Note: the PDK is modified. The flow below ran on ASAP7 with modified .lib files, in which the cells' delays, pin capacitances and power were randomly rescaled. The results are therefore not those of the original ASAP7. The other PDK files (.lef, .gds, wire RC) are unchanged.

File: config.mk
export PLATFORM = asap7
export DESIGN_NAME = xf100_exu_wbck
export DESIGN_NICKNAME = d
export VERILOG_FILES = /design/src/rtl/xf100_exu_wbck.sv
export SDC_FILE = /design/constraint.sdc
export NUM_CORES = 1
export LEC_CHECK = 0
export ABC_CLOCK_PERIOD_IN_PS = 355
export BC_NLDM_LIB_FILES = /design/modified/asap7sc7p5t_AO_RVT_FF_nldm_211120.lib /design/modified/asap7sc7p5t_INVBUF_RVT_FF_nldm_220122.lib /design/modified/asap7sc7p5t_OA_RVT_FF_nldm_211120.lib /design/modified/asap7sc7p5t_SIMPLE_RVT_FF_nldm_211120.lib /design/modified/asap7sc7p5t_SEQ_RVT_FF_nldm_220123.lib
export BUFFER_PORTS_ARGS = -buffer_cell BUFx2_ASAP7_75t_R
export CAP_MARGIN = 20
export CORE_UTILIZATION = 35
export CORNER = BC
export CTS_CLUSTER_DIAMETER = 15
export DETAILED_ROUTE_END_ITERATION = 16
export PLACE_DENSITY = 0.57
export SETUP_SLACK_MARGIN = 15.0
export SLEW_MARGIN = 5
export SYNTH_ARGS = -nofsm -noshare
export SYNTH_HDL_FRONTEND = slang
export SYNTH_SLANG_ARGS = --single-unit
File: constraint.sdc
# times in ps, capacitances in fF
create_clock -name clk -period 355 [get_ports clk]
set_input_delay 35.5 -clock clk [delete_from_list [all_inputs] [get_ports clk]]
set_output_delay 35.5 -clock clk [all_outputs]
set_load 0.5 [all_outputs]
File: src/rtl/xf100_exu_wbck.sv
// Writeback arbiter: buffers ALU results in a FIFO, arbitrates ALU vs LSU onto a registered regfile write port.
// Latency: LSU grant->write 1 cycle, ALU push->write 2 cycles minimum; ALU is backpressured only by FIFO-full.
module xf100_exu_wbck #(
    parameter int XLEN       = 32,
    parameter int RFIDX_W    = 5,
    parameter int FIFO_DEPTH = 2,
    parameter int STARVE_MAX = 4
) (
    input  logic                          clk,
    input  logic                          rst,
    input  logic                          alu_wbck_valid,
    output logic                          alu_wbck_ready,
    input  logic                          alu_wbck_en,
    input  logic [XLEN-1:0]               alu_wbck_data,
    input  logic [RFIDX_W-1:0]            alu_wbck_rdidx,
    input  logic                          lsu_wbck_valid,
    output logic                          lsu_wbck_ready,
    input  logic                          lsu_wbck_err,
    input  logic [XLEN-1:0]               lsu_wbck_data,
    input  logic [RFIDX_W-1:0]            lsu_wbck_rdidx,
    output logic                          rf_wen,
    output logic [RFIDX_W-1:0]            rf_widx,
    output logic [XLEN-1:0]               rf_wdata,
    output logic                          wbck_err,
    output logic [$clog2(FIFO_DEPTH):0]   alu_fifo_cnt
);

    localparam int PW = $clog2(FIFO_DEPTH);
    localparam int CW = PW + 1;
    localparam int SW = $clog2(STARVE_MAX + 1);

    logic [XLEN-1:0]    mem_dat [FIFO_DEPTH];
    logic [RFIDX_W-1:0] mem_idx [FIFO_DEPTH];

    logic [PW-1:0]      wr_ptr_q, wr_ptr_d, rd_ptr_q, rd_ptr_d;
    logic [CW-1:0]      cnt_q, cnt_d;
    logic [SW-1:0]      starve_q, starve_d;
    logic               rf_wen_q, rf_wen_d, err_q, err_d;
    logic [RFIDX_W-1:0] rf_widx_q, rf_widx_d;
    logic [XLEN-1:0]    rf_wdata_q, rf_wdata_d;

    logic full, a_cand, a_win, l_win, store;

    assign full           = (cnt_q == CW'(FIFO_DEPTH));
    assign alu_wbck_ready = !full;
    // Results that would never write the regfile complete the handshake but take no slot.
    assign store          = alu_wbck_valid && !full && alu_wbck_en && (alu_wbck_rdidx != '0);

    assign a_cand         = (cnt_q != '0);
    assign a_win          = a_cand && (!lsu_wbck_valid || (starve_q == SW'(STARVE_MAX)));
    assign l_win          = lsu_wbck_valid && !a_win;
    assign lsu_wbck_ready = l_win;

    always_comb begin
        wr_ptr_d = store ? wr_ptr_q + PW'(1) : wr_ptr_q;
        rd_ptr_d = a_win ? rd_ptr_q + PW'(1) : rd_ptr_q;
        cnt_d    = cnt_q;
        if (store && !a_win)
            cnt_d = cnt_q + CW'(1);
        else if (!store && a_win)
            cnt_d = cnt_q - CW'(1);

        starve_d = starve_q;
        if (!a_cand || a_win)
            starve_d = '0;
        else if (starve_q != SW'(STARVE_MAX))
            starve_d = starve_q + SW'(1);

        rf_wen_d   = 1'b0;
        err_d      = 1'b0;
        rf_widx_d  = rf_widx_q;
        rf_wdata_d = rf_wdata_q;
        if (a_win) begin
            rf_wen_d   = 1'b1;
            rf_widx_d  = mem_idx[rd_ptr_q];
            rf_wdata_d = mem_dat[rd_ptr_q];
        end else if (l_win) begin
            rf_wen_d   = !lsu_wbck_err && (lsu_wbck_rdidx != '0);
            err_d      = lsu_wbck_err;
            rf_widx_d  = lsu_wbck_rdidx;
            rf_wdata_d = lsu_wbck_data;
        end
    end

    always_ff @(posedge clk) begin
        if (store) begin
            mem_dat[wr_ptr_q] <= alu_wbck_data;
            mem_idx[wr_ptr_q] <= alu_wbck_rdidx;
        end
    end

    always_ff @(posedge clk) begin
        if (rst) begin
            wr_ptr_q   <= '0;
            rd_ptr_q   <= '0;
            cnt_q      <= '0;
            starve_q   <= '0;
            rf_wen_q   <= 1'b0;
            err_q      <= 1'b0;
            rf_widx_q  <= '0;
            rf_wdata_q <= '0;
        end else begin
            wr_ptr_q   <= wr_ptr_d;
            rd_ptr_q   <= rd_ptr_d;
            cnt_q      <= cnt_d;
            starve_q   <= starve_d;
            rf_wen_q   <= rf_wen_d;
            err_q      <= err_d;
            rf_widx_q  <= rf_widx_d;
            rf_wdata_q <= rf_wdata_d;
        end
    end

    assign rf_wen       = rf_wen_q;
    assign rf_widx      = rf_widx_q;
    assign rf_wdata     = rf_wdata_q;
    assign wbck_err     = err_q;
    assign alu_fifo_cnt = cnt_q;

endmodule

File: asap7_excerpts/config.mk
# From asap7/config.mk (excerpt)
# The design's config.mk overrides what is set with ?=.
export DONT_USE_CELLS          = *x1p*_ASAP7* *xp*_ASAP7*
export DONT_USE_CELLS          += SDF* ICG*
export IO_PLACER_H             ?= M4
export IO_PLACER_V             ?= M5
export MIN_ROUTING_LAYER       ?= M2
export MIN_CLK_ROUTING_LAYER   ?= M4
export MAX_ROUTING_LAYER       ?= M7
File: asap7_excerpts/tech.lef
# From asap7/lef/asap7_tech_1x_201209.lef (excerpt)
LAYER M1
  TYPE ROUTING ;
  DIRECTION VERTICAL ;
  PITCH 0.036 ;
  WIDTH 0.018 ;
END M1
LAYER M2
  TYPE ROUTING ;
  DIRECTION HORIZONTAL ;
  WIDTH 0.018 ;
  PITCH 0.045 0.036 ;
END M2
LAYER M3
  TYPE ROUTING ;
  DIRECTION VERTICAL ;
  PITCH 0.036 ;
  WIDTH 0.018 ;
END M3
LAYER M4
  TYPE ROUTING ;
  DIRECTION HORIZONTAL ;
  PITCH 0.048 ;
  WIDTH 0.024 ;
END M4
LAYER M5
  TYPE ROUTING ;
  DIRECTION VERTICAL ;
  PITCH 0.048 ;
  WIDTH 0.024 ;
END M5
LAYER M6
  TYPE ROUTING ;
  DIRECTION HORIZONTAL ;
  PITCH 0.064 ;
  WIDTH 0.032 ;
END M6
LAYER M7
  TYPE ROUTING ;
  DIRECTION VERTICAL ;
  PITCH 0.064 ;
  WIDTH 0.032 ;
  TYPE ROUTING ;
  DIRECTION VERTICAL ;
END M7
# From asap7/lef/asap7sc7p5t_28_R_1x_220121a.lef (excerpt)
SITE asap7sc7p5t
  CLASS CORE ;
  SIZE 0.054 BY 0.270 ;
END asap7sc7p5t
File: asap7_excerpts/setRC.tcl
# From asap7/setRC.tcl (excerpt)
# kohm/um and fF/um, for estimates until the routed wires are extracted.
set_layer_rc -layer M2 -resistance 4.62311E-02 -capacitance 1.84542E-01
set_layer_rc -layer M3 -resistance 3.63251E-02 -capacitance 1.53955E-01
set_layer_rc -layer M4 -resistance 2.03083E-02 -capacitance 1.89434E-01
set_layer_rc -layer M5 -resistance 1.93005E-02 -capacitance 1.71593E-01
set_layer_rc -layer M6 -resistance 1.18619E-02 -capacitance 1.76146E-01
set_layer_rc -layer M7 -resistance 1.25311E-02 -capacitance 1.47030E-01
set_wire_rc -signal -resistance 3.23151E-02 -capacitance 1.73323E-01
set_wire_rc -clock -resistance 5.13971E-02 -capacitance 1.44549E-01
File: asap7_excerpts/modified/cells.lib
/* modified .lib: these are not the original PDK's values */
/* An excerpt, not the whole library; the values are the modified ones that the flow read. Cells:
   for some kinds of gate, the type with the most instances after synthesis (run 1). It also covers
   part of the worst setup path after synthesis (run 1). Some of that path's arcs have their delay
   table, with only the index points near the path's slews and loads. Of an arc's conditions, only
   those that set its delay on the path are kept. Further tables are examples, with their first few
   index points only. All files have the units and conditions of the first. Other cells, attributes
   and tables are omitted. */
/* /design/modified/asap7sc7p5t_AO_RVT_FF_nldm_211120.lib (modified) */
library (asap7sc7p5t_AO_RVT_FF_nldm_211120) {
  delay_model : table_lookup;
  capacitive_load_unit (1,ff);
  leakage_power_unit : "1pW";
  time_unit : "1ps";
  voltage_unit : "1V";
  input_threshold_pct_fall : 50;
  input_threshold_pct_rise : 50;
  nom_voltage : 0.77;
  output_threshold_pct_fall : 50;
  output_threshold_pct_rise : 50;
  slew_lower_threshold_pct_fall : 10;
  slew_lower_threshold_pct_rise : 10;
  slew_upper_threshold_pct_fall : 90;
  slew_upper_threshold_pct_rise : 90;
  lu_table_template (delay_template_7x7_x1) {
    variable_1 : input_net_transition;
    variable_2 : total_output_net_capacitance;
  }
  cell (AO21x2_ASAP7_75t_R) {
    area : 0.10206;
    pin (Y) {
      direction : output;
      function : "(A1 * A2) + (B)";
      timing () {
        related_pin : "A2";
        timing_sense : positive_unate;
        timing_type : combinational;
        cell_rise (delay_template_7x7_x1) {
          index_1 ("5, 10");
          index_2 ("1.44, 2.88");
          values ( \
            "13.7139, 16.0195", \
            "15.0839, 17.3532" \
          );
        }
      }
    }
    pin (A1) {
      direction : input;
      capacitance : 0.551475;
      rise_capacitance : 0.551475;
      fall_capacitance : 0.545487;
    }
    pin (A2) {
      direction : input;
      capacitance : 0.565647;
      rise_capacitance : 0.565579;
      fall_capacitance : 0.565647;
    }
    pin (B) {
      direction : input;
      capacitance : 0.565872;
      rise_capacitance : 0.559468;
      fall_capacitance : 0.565872;
    }
  }
  cell (AOI21x1_ASAP7_75t_R) {
    area : 0.11664;
    leakage_power () {
      value : 120.381;
    }
    pin (Y) {
      direction : output;
      function : "(!A1 * !B) + (!A2 * !B)";
    }
    pin (A1) {
      direction : input;
      capacitance : 1.10341;
      rise_capacitance : 1.08872;
      fall_capacitance : 1.10341;
    }
    pin (A2) {
      direction : input;
      capacitance : 0.969895;
      rise_capacitance : 0.969068;
      fall_capacitance : 0.969895;
    }
    pin (B) {
      direction : input;
      capacitance : 1.10504;
      rise_capacitance : 1.10504;
      fall_capacitance : 1.10283;
    }
  }
}
/* /design/modified/asap7sc7p5t_INVBUF_RVT_FF_nldm_220122.lib (modified) */
library (asap7sc7p5t_INVBUF_RVT_FF_nldm_211120) {
  lu_table_template (delay_template_7x7_x1) {
    variable_1 : input_net_transition;
    variable_2 : total_output_net_capacitance;
  }
  cell (BUFx2_ASAP7_75t_R) {
    area : 0.0729;
    leakage_power () {
      value : 150.473;
    }
    pin (Y) {
      direction : output;
      function : "A";
    }
    pin (A) {
      direction : input;
      capacitance : 0.617435;
      rise_capacitance : 0.617435;
      fall_capacitance : 0.617075;
    }
  }
  cell (BUFx6f_ASAP7_75t_R) {
    area : 0.1458;
    pin (Y) {
      direction : output;
      function : "A";
      timing () {
        related_pin : "A";
        timing_sense : positive_unate;
        timing_type : combinational;
        cell_rise (delay_template_7x7_x1) {
          index_1 ("5, 10, 20, 40");
          index_2 ("2.88, 5.76, 11.52, 23.04");
          values ( \
            "8.2729, 9.52994, 11.7037, 15.6961", \
            "9.43885, 10.6895, 12.8444, 16.8352", \
            "11.3149, 12.5801, 14.7443, 18.7593", \
            "13.8851, 15.1857, 17.4041, 21.4177" \
          );
        }
      }
    }
    pin (A) {
      direction : input;
      capacitance : 1.42648;
      rise_capacitance : 1.42648;
      fall_capacitance : 1.42269;
    }
  }
  cell (INVx1_ASAP7_75t_R) {
    area : 0.04374;
    leakage_power () {
      value : 62.6231;
    }
    pin (Y) {
      direction : output;
      function : "!A";
      timing () {
        related_pin : "A";
        timing_sense : negative_unate;
        timing_type : combinational;
        cell_rise (delay_template_7x7_x1) {
          index_1 ("5, 10, 20");
          index_2 ("0.72, 1.44");
          values ( \
            "3.14032, 4.33438", \
            "4.03397, 5.35117", \
            "5.29867, 7.04831" \
          );
        }
      }
    }
    pin (A) {
      direction : input;
      capacitance : 0.608507;
      rise_capacitance : 0.608473;
      fall_capacitance : 0.608507;
    }
  }
}
/* /design/modified/asap7sc7p5t_OA_RVT_FF_nldm_211120.lib (modified) */
library (asap7sc7p5t_OA_RVT_FF_nldm_211120) {
  lu_table_template (delay_template_7x7_x1) {
    variable_1 : input_net_transition;
    variable_2 : total_output_net_capacitance;
  }
  power_lut_template (power_template_7x7_x1) {
    variable_1 : input_transition_time;
    variable_2 : total_output_net_capacitance;
  }
  cell (OA211x2_ASAP7_75t_R) {
    area : 0.11664;
    pin (Y) {
      direction : output;
      function : "(A1 * B * C) + (A2 * B * C)";
      timing () {
        related_pin : "B";
        timing_sense : positive_unate;
        timing_type : combinational;
        when : "(A1 * A2 * C)";
        cell_fall (delay_template_7x7_x1) {
          index_1 ("5, 10, 20, 40");
          index_2 ("1.44, 2.88");
          values ( \
            "24.2924, 27.0273", \
            "25.7968, 28.5286", \
            "28.7681, 31.5038", \
            "35.3802, 38.0852" \
          );
        }
      }
    }
    pin (A1) {
      direction : input;
      capacitance : 0.487049;
      rise_capacitance : 0.482975;
      fall_capacitance : 0.487049;
    }
    pin (A2) {
      direction : input;
      capacitance : 0.513377;
      rise_capacitance : 0.51306;
      fall_capacitance : 0.513377;
    }
    pin (B) {
      direction : input;
      capacitance : 0.393315;
      rise_capacitance : 0.393315;
      fall_capacitance : 0.387262;
    }
    pin (C) {
      direction : input;
      capacitance : 0.402535;
      rise_capacitance : 0.402535;
      fall_capacitance : 0.395228;
    }
  }
  cell (OA21x2_ASAP7_75t_R) {
    area : 0.10206;
    leakage_power () {
      value : 292.431;
    }
    pin (Y) {
      direction : output;
      function : "(A1 * B) + (A2 * B)";
      internal_power () {
        related_pin : "B";
        when : "(!A1 * A2)";
        rise_power (power_template_7x7_x1) {
          index_1 ("5, 10, 20");
          index_2 ("1.44, 2.88, 5.76");
          values ( \
            "0.148137, 0.154992, 0.162632", \
            "0.144112, 0.150512, 0.158558", \
            "0.140867, 0.145447, 0.148268" \
          );
        }
      }
    }
    pin (A1) {
      direction : input;
      capacitance : 0.556521;
      rise_capacitance : 0.549108;
      fall_capacitance : 0.556521;
    }
    pin (A2) {
      direction : input;
      capacitance : 0.583641;
      rise_capacitance : 0.583641;
      fall_capacitance : 0.583579;
    }
    pin (B) {
      direction : input;
      capacitance : 0.572689;
      rise_capacitance : 0.572689;
      fall_capacitance : 0.566327;
    }
  }
}
/* /design/modified/asap7sc7p5t_SIMPLE_RVT_FF_nldm_211120.lib (modified) */
library (asap7sc7p5t_SIMPLE_RVT_FF_nldm_250407) {
  lu_table_template (delay_template_7x7) {
    variable_1 : input_net_transition;
    variable_2 : total_output_net_capacitance;
  }
  power_lut_template (power_template_7x7) {
    variable_1 : input_transition_time;
    variable_2 : total_output_net_capacitance;
  }
  cell (AND3x1_ASAP7_75t_R) {
    area : 0.08748;
    cell_leakage_power : 149.599;
    leakage_power () {
      value : 149.599;
    }
    pin (Y) {
      direction : output;
      function : "(A * B * C)";
      timing () {
        related_pin : "A";
        timing_sense : positive_unate;
        timing_type : combinational;
        cell_rise (delay_template_7x7) {
          index_1 ("5, 10, 20");
          index_2 ("0.72, 1.44, 2.88");
          values ( \
            "10.743, 12.4891, 15.4705", \
            "11.5995, 13.3358, 16.3126", \
            "13.2972, 15.0426, 18.0288" \
          );
        }
      }
    }
    pin (A) {
      direction : input;
      capacitance : 0.692521;
      rise_capacitance : 0.691567;
      fall_capacitance : 0.692521;
    }
    pin (B) {
      direction : input;
      capacitance : 0.649194;
      rise_capacitance : 0.649194;
      fall_capacitance : 0.637353;
    }
    pin (C) {
      direction : input;
      capacitance : 0.684142;
      rise_capacitance : 0.684142;
      fall_capacitance : 0.671487;
    }
  }
  cell (NAND2x1_ASAP7_75t_R) {
    area : 0.08748;
    cell_leakage_power : 86.1669;
    leakage_power () {
      value : 86.1669;
    }
    pin (Y) {
      direction : output;
      function : "(!A) + (!B)";
    }
    pin (A) {
      direction : input;
      capacitance : 1.08977;
      rise_capacitance : 1.08977;
      fall_capacitance : 1.05576;
    }
    pin (B) {
      direction : input;
      capacitance : 1.09136;
      rise_capacitance : 1.08973;
      fall_capacitance : 1.09136;
    }
  }
  cell (NAND2x2_ASAP7_75t_R) {
    area : 0.1458;
    pin (Y) {
      direction : output;
      function : "(!A) + (!B)";
      timing () {
        related_pin : "B";
        timing_sense : negative_unate;
        timing_type : combinational;
        cell_rise (delay_template_7x7) {
          index_1 ("5, 10");
          index_2 ("1.44, 2.88, 5.76");
          values ( \
            "4.56664, 6.07859, 8.95183", \
            "5.70454, 7.23017, 10.1171" \
          );
        }
      }
    }
    pin (A) {
      direction : input;
      capacitance : 2.12008;
      rise_capacitance : 2.12008;
      fall_capacitance : 2.05655;
    }
    pin (B) {
      direction : input;
      capacitance : 2.24398;
      rise_capacitance : 2.24013;
      fall_capacitance : 2.24398;
    }
  }
  cell (NOR2x1_ASAP7_75t_R) {
    area : 0.08748;
    cell_leakage_power : 83.0299;
    leakage_power () {
      value : 83.0299;
    }
    pin (Y) {
      direction : output;
      function : "(!A * !B)";
      timing () {
        related_pin : "A";
        timing_sense : negative_unate;
        timing_type : combinational;
        cell_rise (delay_template_7x7) {
          index_1 ("5, 10");
          index_2 ("0.72, 1.44, 2.88");
          values ( \
            "7.07036, 9.03887, 12.889", \
            "8.34035, 10.3717, 14.2411" \
          );
        }
      }
    }
    pin (A) {
      direction : input;
      capacitance : 1.19838;
      rise_capacitance : 1.15803;
      fall_capacitance : 1.19838;
    }
    pin (B) {
      direction : input;
      capacitance : 1.21461;
      rise_capacitance : 1.21461;
      fall_capacitance : 1.21245;
    }
  }
  cell (OR3x1_ASAP7_75t_R) {
    area : 0.08748;
    cell_leakage_power : 156.534;
    leakage_power () {
      value : 156.534;
    }
    pin (Y) {
      direction : output;
      function : "(A) + (B) + (C)";
      internal_power () {
        related_pin : "C";
        rise_power (power_template_7x7) {
          index_1 ("5, 10");
          index_2 ("0.72, 1.44, 2.88");
          values ( \
            "0.209496, 0.216351, 0.221978", \
            "0.20428, 0.209732, 0.216189" \
          );
        }
      }
    }
    pin (A) {
      direction : input;
      capacitance : 0.529493;
      rise_capacitance : 0.529493;
      fall_capacitance : 0.528498;
    }
    pin (B) {
      direction : input;
      capacitance : 0.496681;
      rise_capacitance : 0.487183;
      fall_capacitance : 0.496681;
    }
    pin (C) {
      direction : input;
      capacitance : 0.523477;
      rise_capacitance : 0.512862;
      fall_capacitance : 0.523477;
    }
  }
  cell (OR5x1_ASAP7_75t_R) {
    area : 0.11664;
    pin (Y) {
      direction : output;
      function : "(A) + (B) + (C) + (D) + (E)";
      timing () {
        related_pin : "E";
        timing_sense : positive_unate;
        timing_type : combinational;
        cell_fall (delay_template_7x7) {
          index_1 ("5, 10, 20");
          index_2 ("1.44, 2.88, 5.76");
          values ( \
            "24.972, 28.6812, 34.8018", \
            "25.568, 29.285, 35.401", \
            "26.617, 30.3288, 36.4357" \
          );
        }
      }
    }
    pin (A) {
      direction : input;
      capacitance : 0.459545;
      rise_capacitance : 0.459545;
      fall_capacitance : 0.458003;
    }
    pin (B) {
      direction : input;
      capacitance : 0.423207;
      rise_capacitance : 0.413978;
      fall_capacitance : 0.423207;
    }
    pin (C) {
      direction : input;
      capacitance : 0.421584;
      rise_capacitance : 0.411907;
      fall_capacitance : 0.421584;
    }
    pin (D) {
      direction : input;
      capacitance : 0.421913;
      rise_capacitance : 0.411484;
      fall_capacitance : 0.421913;
    }
    pin (E) {
      direction : input;
      capacitance : 0.454936;
      rise_capacitance : 0.443843;
      fall_capacitance : 0.454936;
    }
  }
  cell (XOR2x2_ASAP7_75t_R) {
    area : 0.16038;
    cell_leakage_power : 217.654;
    leakage_power () {
      value : 217.654;
    }
    pin (Y) {
      direction : output;
      function : "(A * !B) + (!A * B)";
      timing () {
        related_pin : "A";
        timing_sense : non_unate;
        timing_type : combinational;
        cell_rise (delay_template_7x7) {
          index_1 ("5, 10, 20");
          index_2 ("1.44, 2.88");
          values ( \
            "15.0214, 16.7025", \
            "15.9756, 17.6594", \
            "17.635, 19.3203" \
          );
        }
      }
    }
    pin (A) {
      direction : input;
      capacitance : 0.85641;
      rise_capacitance : 0.790098;
      fall_capacitance : 0.85641;
    }
    pin (B) {
      direction : input;
      capacitance : 0.930296;
      rise_capacitance : 0.930296;
      fall_capacitance : 0.924672;
    }
  }
}
/* /design/modified/asap7sc7p5t_SEQ_RVT_FF_nldm_220123.lib (modified) */
library (asap7sc7p5t_SEQ_RVT_FF_nldm_220123) {
  lu_table_template (delay_template_7x7) {
    variable_1 : input_net_transition;
    variable_2 : total_output_net_capacitance;
  }
  power_lut_template (passive_power_template_7x1) {
    variable_1 : input_transition_time;
  }
  cell (DFFHQNx1_ASAP7_75t_R) {
    area : 0.2916;
    leakage_power () {
      value : 394.829;
    }
    pin (QN) {
      direction : output;
      function : "IQN";
      timing () {
        related_pin : "CLK";
        timing_sense : non_unate;
        timing_type : rising_edge;
        cell_rise (delay_template_7x7) {
          index_1 ("5, 10, 20");
          index_2 ("0.72, 1.44");
          values ( \
            "35.7802, 39.3114", \
            "37.4475, 40.9365", \
            "40.1652, 43.6985" \
          );
        }
      }
    }
    pin (CLK) {
      direction : input;
      capacitance : 0.50635;
      rise_capacitance : 0.501926;
      fall_capacitance : 0.50635;
      internal_power () {
        when : "(!D * !QN)";
        fall_power (passive_power_template_7x1) {
          index_1 ("5, 10, 20");
          values ( \
            "0.635046, 0.62992, 0.625358" \
          );
        }
      }
    }
    pin (D) {
      direction : input;
      capacitance : 0.602709;
      rise_capacitance : 0.602709;
      fall_capacitance : 0.600678;
    }
    ff (IQN,IQNN) {
      clocked_on : "CLK";
      next_state : "!D";
    }
  }
}
The following results are with the modified .lib, not the original.
**Use of the excerpt's cells after synthesis (run 1)**

Instances and area:

| library cell | count | area (µm²) |
|---|---|---|
| DFFHQNx1 | 121 | 35.284 |
| INVx1 | 120 | 5.249 |
| OA21x2 | 79 | 8.063 |
| OR3x1 | 75 | 6.561 |
| BUFx2 | 48 | 3.499 |
| AND3x1 | 42 | 3.674 |
| OA211x2 | 41 | 4.782 |
| NAND2x1 | 39 | 3.412 |
| AOI21x1 | 38 | 4.432 |
| AO21x2 | 29 | 2.960 |
| BUFx6f | 4 | 0.583 |
| NOR2x1 | 4 | 0.350 |
| OR5x1 | 2 | 0.233 |
| XOR2x2 | 1 | 0.160 |
| NAND2x2 | 1 | 0.146 |
| types not in the excerpt (13) | 64 | 6.678 |
| total | 708 | 86.066 |

**Cell delays on the worst setup path before layout (run 1)**

No wires, ideal clock.

- Path type: in2reg
- Arrival at the input port: 35.5 ps

Arcs:

| library cell | arc | transitions | input slew (ps) | load capacitance (fF) | cell delay (ps) | output arrival (ps) |
|---|---|---|---|---|---|---|
| OR5x1 | E->Y | fall->fall | 0.0 | 3.40 | 29.2 | 64.7 |
| OA211x2 | B->Y | fall->fall | 18.1 | 1.42 | 28.2 | 92.9 |
| BUFx6f | A->Y | fall->fall | 10.7 | 6.51 | 11.5 | 104.4 |
| NAND2x2 | B->Y | fall->rise | 6.6 | 2.04 | 5.6 | 109.9 |
| BUFx6f | A->Y | rise->rise | 13.1 | 7.37 | 11.9 | 121.8 |
| BUFx6f | A->Y | rise->rise | 8.0 | 5.66 | 10.2 | 132.0 |
| AO21x2 | A2->Y | rise->rise | 6.7 | 0.60 | 12.8 | 144.8 |

- Arrival: 144.8 ps
- Data required time: 339.2 ps
- Path slack: 194.3 ps

The following results are with the modified .lib, not the original.
==> results.ini, run 1 <==
[status]
status = complete, no violations

[logic_synthesis]
yosys_warnings = 1
yosysMostFrequentCell = DFFHQNx1
async_reset_ff_share_pct = 0
syn-cell-area_sq_um = 86.1
syn_inst = 708
ys_top_cells_by_count = 121 x DFFHQNx1, 120 x INVx1, 79 x OA21x2, 75 x OR3x1, 48 x BUFx2
syn_nets = 788
avgSynthCellArea_sq_um = 0.122
ys_ff_latch = 121
yosysTopAreaCell = DFFHQNx1
synth_cell_types = 28
ys_top_cells_by_area = DFFHQNx1 41%, OA21x2 9.4%, OR3x1 7.6%, INVx1 6.1%, OA211x2 5.6%
synth.top_cell.area_share_pct = 41.0
seq_area_frac_synth_pct = 41.0
synthFlopType = DFFHQNx1

[sta]
clock_skew_ps = 3.21
finalSetupViolCount = 0
worst_pin_slew_ps = 171
tns_ps = 0
rsz0062_at_grt = no
slew_viol_final = 0
hold_viol = 0
clock.fmax_mhz = 3900
final.period_utilization_pct = 72.2
final.min_clock_period_ps = 256
slew_headroom_pct = 46.6
final.setup.worst_slack_ps = 98.8

[worst_setup_path]
cp.depth = 4
rr_worst_depth = 4
required_ps = 394
path_delay_family = compound AO/OA/AOI/OAI gates
path_buf_inv = 1
max_stage_delay_ps = 65
cp_cell_sequence = OA31x2, NOR2x1, BUFx3, OA211x2
crit_path_start_kind = flip-flop
crit_arrival_ps = 295
endpoint_kind = flip-flop
r2r_slack_ps = 99
crit_fanout = 45
reg2reg_from = starve_q[2]$_SDFFE_PP0P_
crit_type = reg2reg
r2r-end = rf_wdata[12]$_SDFFE_PP0P_
critical_path.slowest_cell = OA31x2

[floorplanning]
core_area_sq_um = 240
rows = 57
io-pin-count = 123
die_w_microns = 17.7
initial_utilization_pct = 35.8
die-area_sq_um = 313
die_y_microns = 17.7

[clocking]
cts.htree.levels = 4
clk_latency_ps = 45
cts_tree = done
clockBufferDepth = 2
cts_root_buffer = BUFx4
clk_pin_slew_ps = 8
cts.sinks = 121
cts-buffers-inserted = 17

[finish]
fillCellCount = 1278
multi_input_area_sq_um = 40.8
stdcell_area_sq_um = 99.8
nets = 883
area_delta_synth_final_pct = 16.0
fin_cells = 930
regArea_sq_um = 35.3
layout-drive-gt1-share_pct = 44.2
diodes = 0

[routing]
ant_nets = 0
routed_wl_microns = 1840
vias = 6068
dr.pass1.iters = 6
drt-wirelength-per-cell_microns = 1.97
vias_per_cell = 6.52
drc = 0
drt_iter0_drc = 93

[grt]
grt_max_degree = 77
grt_usage_pct = 7.19
grt_overflow = 0
grt_pass1_wl_microns = 2880
grt_pass1_vias = 5771

[worst_hold_path]
hold_path_class = in2reg
min_from = lsu_wbck_err
min_path_cells = 3
hold_end = wbck_err$_SDFF_PP0_

[place]
port_buffers = 122
place_area_sq_um = 94.4
place_ws_ps = 103
dp_hpwl_microns = 1190
dp_cells = 897
gp_congestion = 0.523

[power]
p_leak_nw = 129
p_per_area_nw_per_um2 = 15600
ir_drop_uv = 4010

[job]
drv_cap = 0

[worst max-delay path by stage]
stage | startpoint | to | slack, ps
2_1_floorplan | alu_wbck_rdidx[4] | mem_dat[0][10]$_DFFE_PP_ | 194
3_3_place_gp | starve_q[2]$_SDFFE_PP0P_ | rf_wdata[4]$_SDFFE_PP0P_ | 100
3_5_place_dp | starve_q[2]$_SDFFE_PP0P_ | rf_wdata[12]$_SDFFE_PP0P_ | 103
4_1_cts | starve_q[2]$_SDFFE_PP0P_ | rf_wdata[12]$_SDFFE_PP0P_ | 105
5_1_grt | starve_q[2]$_SDFFE_PP0P_ | rf_wdata[12]$_SDFFE_PP0P_ | 85
6_report | starve_q[2]$_SDFFE_PP0P_ | rf_wdata[12]$_SDFFE_PP0P_ | 99
[state kept, by name, summed over array words and instances (netlist names), named ones only]
register and count:
rf_wdata 32, mem_idx 10, alu_fifo_cnt 2, rf_widx 5, starve_q 3, wr_ptr_q 1, wbck_err 1, rf_wen 1
rd_ptr_q 1, mem_dat 64
[power breakdown]
group	internal, mW	leakage (nW)	switching [mW]
clock	0.353	8.63	0.227
sequential	0.594	49.5	0.0477
combinational	0.167	71.3	0.165
total	1.11	129	0.440
[logic make-up after synthesis]
logic type | count (synthesis) | share of synthesized area, %
and+or+nand+nor | 208 | 21.5
AOI/OAI and AO/OA | 202 | 25.7
buffers and inverters | 176 | 11.7
DFF | 121 | 41.0
xor gates and xnor gates | 1 | 0.186
[through the flow]
step	total power, mW	hold slack (ps)	utilization (%)
CTS	1.56	1.36	41.6
floorplan	0.924	31.9	-
global route	1.60	1.13	41.6
finish	1.55	2.89	41.6
global placement	0.985	41.6	39.3
detailed placement	0.985	41.5	39.3
[area by class of cell]
type / instances / area share [%]
multi-input combinational: 411 / 40.9
sequential: 121 / 35.4
timing repair buffer: 132 / 9.77
inverter: 120 / 5.26
clock buffer: 23 / 4.66
tap: 114 / 3.33
clock inverter: 9 / 0.716
[cells in the final DEF (no fill, tap or decap), types with 8 or more instances in the layout]
master	n
BUFx10	16
OA211x2	41
DFFHQNx1	119
INVx1	121
OR2x2	38
NAND2x1	39
BUFx2	123
OA21x2	79
BUFx3	9
AO21x2	29
OR3x1	75
AO21x1	8
AND3x1	42
AOI21x1	38
[layer usage]
layer / GRT usage [%] / wire length, microns / up-vias
M6: 0 / 0 / 0
M3: 13.6 / 837 / 264
M5: 2.81 / 89 / 0
M2: 16.5 / 805 / 3192
M1: - / - / 2525
M4: 2.26 / 103 / 87
M7: 0 / 0 / -
[worst register-to-register path: cells and delay by family (launching register included)]
kind                   cells  stage delay, ps
buffers and inverters      1              31
AND/OR/NAND/NOR            1              75
flip-flops                 1              47
AO/OA/AOI/OAI              2              97
[repair_timing]
action | in CTS | in global routing
hold endpoints to repair | 1 | 0
hold buffers | 1 | 0
setup buffers | 0 | 0
resized for setup | 0 | 0
(Power assumes the default switching activity.)
==> run 2, diff against run 1 <==
--- a/config.mk
+++ b/config.mk
@@ -5,7 +5,7 @@
 export SDC_FILE = /design/constraint.sdc
 export NUM_CORES = 1
 export LEC_CHECK = 0
-export ABC_CLOCK_PERIOD_IN_PS = 355
+export ABC_CLOCK_PERIOD_IN_PS = 210
 export BC_NLDM_LIB_FILES = /design/modified/asap7sc7p5t_AO_RVT_FF_nldm_211120.lib /design/modified/asap7sc7p5t_INVBUF_RVT_FF_nldm_220122.lib /design/modified/asap7sc7p5t_OA_RVT_FF_nldm_211120.lib /design/modified/asap7sc7p5t_SIMPLE_RVT_FF_nldm_211120.lib /design/modified/asap7sc7p5t_SEQ_RVT_FF_nldm_220123.lib
 export BUFFER_PORTS_ARGS = -buffer_cell BUFx2_ASAP7_75t_R
 export CAP_MARGIN = 20
@@ -13,7 +13,7 @@
 export CORNER = BC
 export CTS_CLUSTER_DIAMETER = 15
 export DETAILED_ROUTE_END_ITERATION = 16
-export PLACE_DENSITY = 0.57
+export PLACE_DENSITY = 0.59
 export SETUP_SLACK_MARGIN = 15.0
 export SLEW_MARGIN = 5
 export SYNTH_ARGS = -nofsm -noshare
==> constraint.sdc (replaced) <==
# times in ps, capacitances in fF
create_clock -name clk -period 210 [get_ports clk]
set_input_delay 21 -clock clk [delete_from_list [all_inputs] [get_ports clk]]
set_output_delay 21 -clock clk [all_outputs]
set_load 0.5 [all_outputs]
The following results are with the modified .lib, not the original.
==> run 2 against run 1 <==
Net effect: non-clock buffer count rose by 110; design area up 9.0%; die area unchanged; clock skew decreased by 0.34 ps; clock power up 77%; fmax is 38% higher; via count up 9.3%; critical path type unchanged; largest cell class unchanged.
==> results.ini, run 2 (synthesis gave the netlist of run 1 again) <==
[status]
status = complete, no violations

[floorplanning]
initial_utilization_pct = 35.8
die-area_sq_um = 313
die_w_microns = 17.7
core_area_sq_um = 240
rows = 57
io-pin-count = 123
die_y_microns = 17.7

[finish]
final_cell_mix = 225 x BUFx2, 120 x INVx1, 119 x DFFHQNx1
layout-drive-gt1-share_pct = 51.0
diodes = 0
fillCellCount = 1324
final_common_cell = BUFx2
top_register = mem_dat
nets = 994
largest_reg_flops = 64
multi_input_area_sq_um = 41.1
stdcell_area_sq_um = 109
area_delta_synth_final_pct = 26.4
fin_cells = 1041
regArea_sq_um = 35.3

[sta]
hold_viol = 0
final.min_clock_period_ps = 185
rsz0062_at_grt = no
finalSetupViolCount = 0
clock_skew_ps = 2.87
worst_pin_slew_ps = 86.0
slew_viol_final = 0
slew_headroom_pct = 73.1
tns_ps = 0
clock.fmax_mhz = 5400
final.period_utilization_pct = 88.1

[place]
place_area_sq_um = 95.2
dp_cells = 904
dp_hpwl_microns = 1280
gp_congestion = 0.525
port_buffers = 122

[grt]
grt_pass1_vias = 6223
grt_pass1_wl_microns = 3040
grt_overflow = 0
grt_max_degree = 50
grt_usage_pct = 7.60

[routing]
vias = 6632
routed_wl_microns = 1930
drt_iter0_drc = 117
ant_nets = 0
vias_per_cell = 6.37
drt-wirelength-per-cell_microns = 1.86
dr.pass1.iters = 3
drc = 0

[power]
ir_drop_uv = 7410
p_seq_share_pct = 39.8
swShare_pct = 27.9
combPwrFrac_pct = 22.5
intPower_mw = 1.97
p_per_area_nw_per_um2 = 25100
switchingPower_mw = 0.762
clock_power_share_pct = 37.7
p_leak_nw = 140

[worst_hold_path]
min_path_cells = 3
hold_path_class = in2reg

[clocking]
clk_pin_slew_ps = 8
clockBufferDepth = 2
clk_latency_ps = 46
cts_tree = done
cts_root_buffer = BUFx4
cts-buffers-inserted = 17
cts.sinks = 121
cts.htree.levels = 4

[worst_setup_path]
crit_type = reg2reg
required_ps = 249
rr_worst_depth = 5
crit_path_start_kind = flip-flop
crit_arrival_ps = 224
endpoint_kind = flip-flop
crit_fanout = 30

[job]
drv_cap = 0

==> run 2: changes by cell type in the layout (fill, tap and decap cells not counted), sizes merged <==
cell | before | now
INV | 129 | 127
OA31 | 1 | 2
BUF | 155 | 267
==> run 2: per-layer routing <==
layer  track usage (%)  routed length [microns]  up-vias
M1                   -                        -     2750
M2                17.8                      841     3485
M3                14.1                      872      315
M4                2.49                      135       82
M5                2.86                       83        0
M6                   0                        0        0
M7                   0                        0        -
==> run 2: worst paths after layout <==
| kind | start | to | slack [ps] |
|---|---|---|---|
| min | lsu_wbck_data[3] | rf_wdata[3]$_SDFFE_PP0P_ | 2 |
| min reg2reg | mem_dat[1][10]$_DFFE_PP_ | mem_dat[1][10]$_DFFE_PP_ | 43 |
| max reg2reg | alu_fifo_cnt[1]$_SDFFE_PP0P_ | rf_wdata[23]$_SDFFE_PP0P_ | 25 |
| max | alu_fifo_cnt[1]$_SDFFE_PP0P_ | rf_wdata[23]$_SDFFE_PP0P_ | 25 |
==> run 2: through the flow <==
step	hold WS, ps	setup WS [ps]	util (%)	power [mW]
finish	1.71	24.9	45.3	2.73
global route	0.148	20.2	45.3	2.81
CTS	0.0811	25.0	44.5	2.73
detailed placement	27.1	35.2	39.6	1.67
global placement	26.8	36.1	39.6	1.67
floorplan	17.4	51.9	-	1.56
==> run 2: area by class of cell <==
| type | count | share of cell area [%] |
|---|---|---|
| Clock inverter | 7 | 0.550 |
| Multi-Input combinational cell | 412 | 37.8 |
| Tap cell | 114 | 3.06 |
| Sequential cell | 121 | 32.5 |
| Clock buffer | 25 | 4.65 |
| Timing Repair Buffer | 242 | 16.7 |
| Inverter | 120 | 4.83 |
==> run 2: repair_timing <==
action,4_1_cts,5_1_grt
setup endpoints to repair,1,0
setup buffers,1,0
hold endpoints to repair,84,26
hold buffers,77,26
resized for setup,1,0
==> run 2: power groups by stage <==
stage	clock (mW)	sequential (mW)	combinational, mW
floorplan	0	1.09	0.467
global placement	0	1.10	0.568
detailed placement	0	1.10	0.571
CTS	1.04	1.09	0.607
global route	1.07	1.10	0.653
finish	1.03	1.09	0.614
==> run 2: worst max-delay path: stages (launching register included) <==
cell	delay (ps)
DFFHQNx1	57
NAND2x1	20
NOR2x2	24
BUFx6f	17
OR2x2	20
OA211x2	20
==> run 3, diff against run 2 <==
--- a/config.mk
+++ b/config.mk
@@ -13,6 +13,7 @@
 export CORNER = BC
 export CTS_CLUSTER_DIAMETER = 15
 export DETAILED_ROUTE_END_ITERATION = 16
+export HOLD_SLACK_MARGIN = 2.0
 export PLACE_DENSITY = 0.59
 export SETUP_SLACK_MARGIN = 15.0
 export SLEW_MARGIN = 5
The following results are with the modified .lib, not the original.
==> run 3 against run 2 <==
Net effect: worst setup slack got worse by 0.36 ps; sequential share of layout area decreased by 0.32 points; design area increased by 1.0%; critical endpoint unchanged; largest power group unchanged.
==> results.ini, run 3 (synthesis gave the netlist of run 1 again) <==
[sta]
final.period_utilization_pct = 88.3
slew_viol_final = 0
tns_ps = 0
hold_viol = 0
final.min_clock_period_ps = 185
rsz0062_at_grt = no
finalSetupViolCount = 0
slew_headroom_pct = 66.5
worst_pin_slew_ps = 107
clock.fmax_mhz = 5390
clock_skew_ps = 2.86

[clocking]
clk_pin_slew_ps = 8
cts.sinks = 121
cts_root_buffer = BUFx4
clk_latency_ps = 46
cts-buffers-inserted = 17
clockBufferDepth = 2
cts_tree = done
cts.htree.levels = 4

[finish]
regArea_sq_um = 35.3
fin_cells = 1056
postLayoutCoreUtil_pct = 45.7
nets = 1009
largest_reg_flops = 64
multi_input_area_sq_um = 41.1
layout-drive-gt1-share_pct = 51.8
final_common_cell = BUFx2
top_register = mem_dat
stdcell_area_sq_um = 110
final_cell_mix = 240 x BUFx2, 120 x INVx1, 119 x DFFHQNx1
fillCellCount = 1313
area_delta_synth_final_pct = 27.6
diodes = 0

[worst_setup_path]
required_ps = 249
crit_path_start_kind = flip-flop
endpoint_kind = flip-flop
crit_fanout = 30
crit_type = reg2reg
crit_arrival_ps = 224

[floorplanning]
core_area_sq_um = 240
die_y_microns = 17.7
die_w_microns = 17.7
io-pin-count = 123
initial_utilization_pct = 35.8
die-area_sq_um = 313
rows = 57

[grt]
grt_max_degree = 50
grt_usage_pct = 7.66
grt_pass1_wl_microns = 3080
grt_overflow = 0
grt_pass1_vias = 6380

[worst_hold_path]
hold_path_class = in2reg

[power]
p_per_area_nw_per_um2 = 24900
p_total_mw = 2.74
ir_drop_uv = 7420
p_leak_nw = 141

[routing]
ant_nets = 0
vias = 6739
dr.pass1.iters = 3
routed_wl_microns = 1940
drt_iter0_drc = 101
drc = 0
vias_per_cell = 6.38
drt-wirelength-per-cell_microns = 1.83

[place]
dp_cells = 904
gp_congestion = 0.525
dp_hpwl_microns = 1280
place_area_sq_um = 95.2
port_buffers = 122

[status]
status = complete, no violations

[job]
drv_cap = 0

## run 3: cell count changes in the layout (fill, tap and decap cells not counted)
cell and change:
BUFx2 +15
## run 3: power breakdown
part | switching (mW) | internal (mW)
registers | 0.0816 | 1.00
clock network | 0.385 | 0.645
logic | 0.296 | 0.324
total | 0.764 | 1.97
## run 3: final timing paths
| check | startpoint | end | slack (ps) | cells past startpoint |
|---|---|---|---|---|
| worst max-delay path | alu_fifo_cnt[1]$_SDFFE_PP0P_ | rf_wdata[23]$_SDFFE_PP0P_ | 25 | 5 |
| worst min-delay path | alu_wbck_data[17] | mem_dat[1][17]$_DFFE_PP_ | 4 | 4 |
| worst max register to register | alu_fifo_cnt[1]$_SDFFE_PP0P_ | rf_wdata[23]$_SDFFE_PP0P_ | 25 | 5 |
| worst min register to register | mem_dat[1][10]$_DFFE_PP_ | mem_dat[1][10]$_DFFE_PP_ | 43 | 2 |
## run 3: repair_timing
action,in CTS,in global routing
setup buffers,1,0
hold endpoints to repair,114,3
endpoints found under the setup margin,1,0
gates resized for setup,1,0
hold buffers,115,3
## run 3: metrics by stage
step | hold WS [ps] | setup slack [ps]
2_1_floorplan | 17.4 | 51.9
3_3_place_gp | 26.8 | 36.1
3_5_place_dp | 27.1 | 35.2
4_1_cts | 2.23 | 25.0
5_1_grt | 2.17 | 20.2
6_report | 3.75 | 24.6
## run 3: worst max-delay path, cell delays in order (launching register included)
cell and delay (ps):
DFFHQNx1 56, NAND2x1 20, NOR2x2 24, BUFx6f 17, OR2x2 20, OA211x2 20
## run 3: layout make-up
cell class | count | share of cell area [%]
clock buffers | 25 | 4.61
clock inverters | 7 | 0.544
inverters | 120 | 4.78
multi-input cells | 412 | 37.4
flip-flops and latches | 121 | 32.1
well taps | 114 | 3.03
repair buffers | 257 | 17.5
## run 3: routing by layer
layer,global-route usage (%),share of wire [%],wire length [microns]
M2,18.0,44,852
M7,0,0,0
M3,14.3,45,869
M4,2.49,6.9,134
M6,0,0,0
M5,2.86,4.1,80
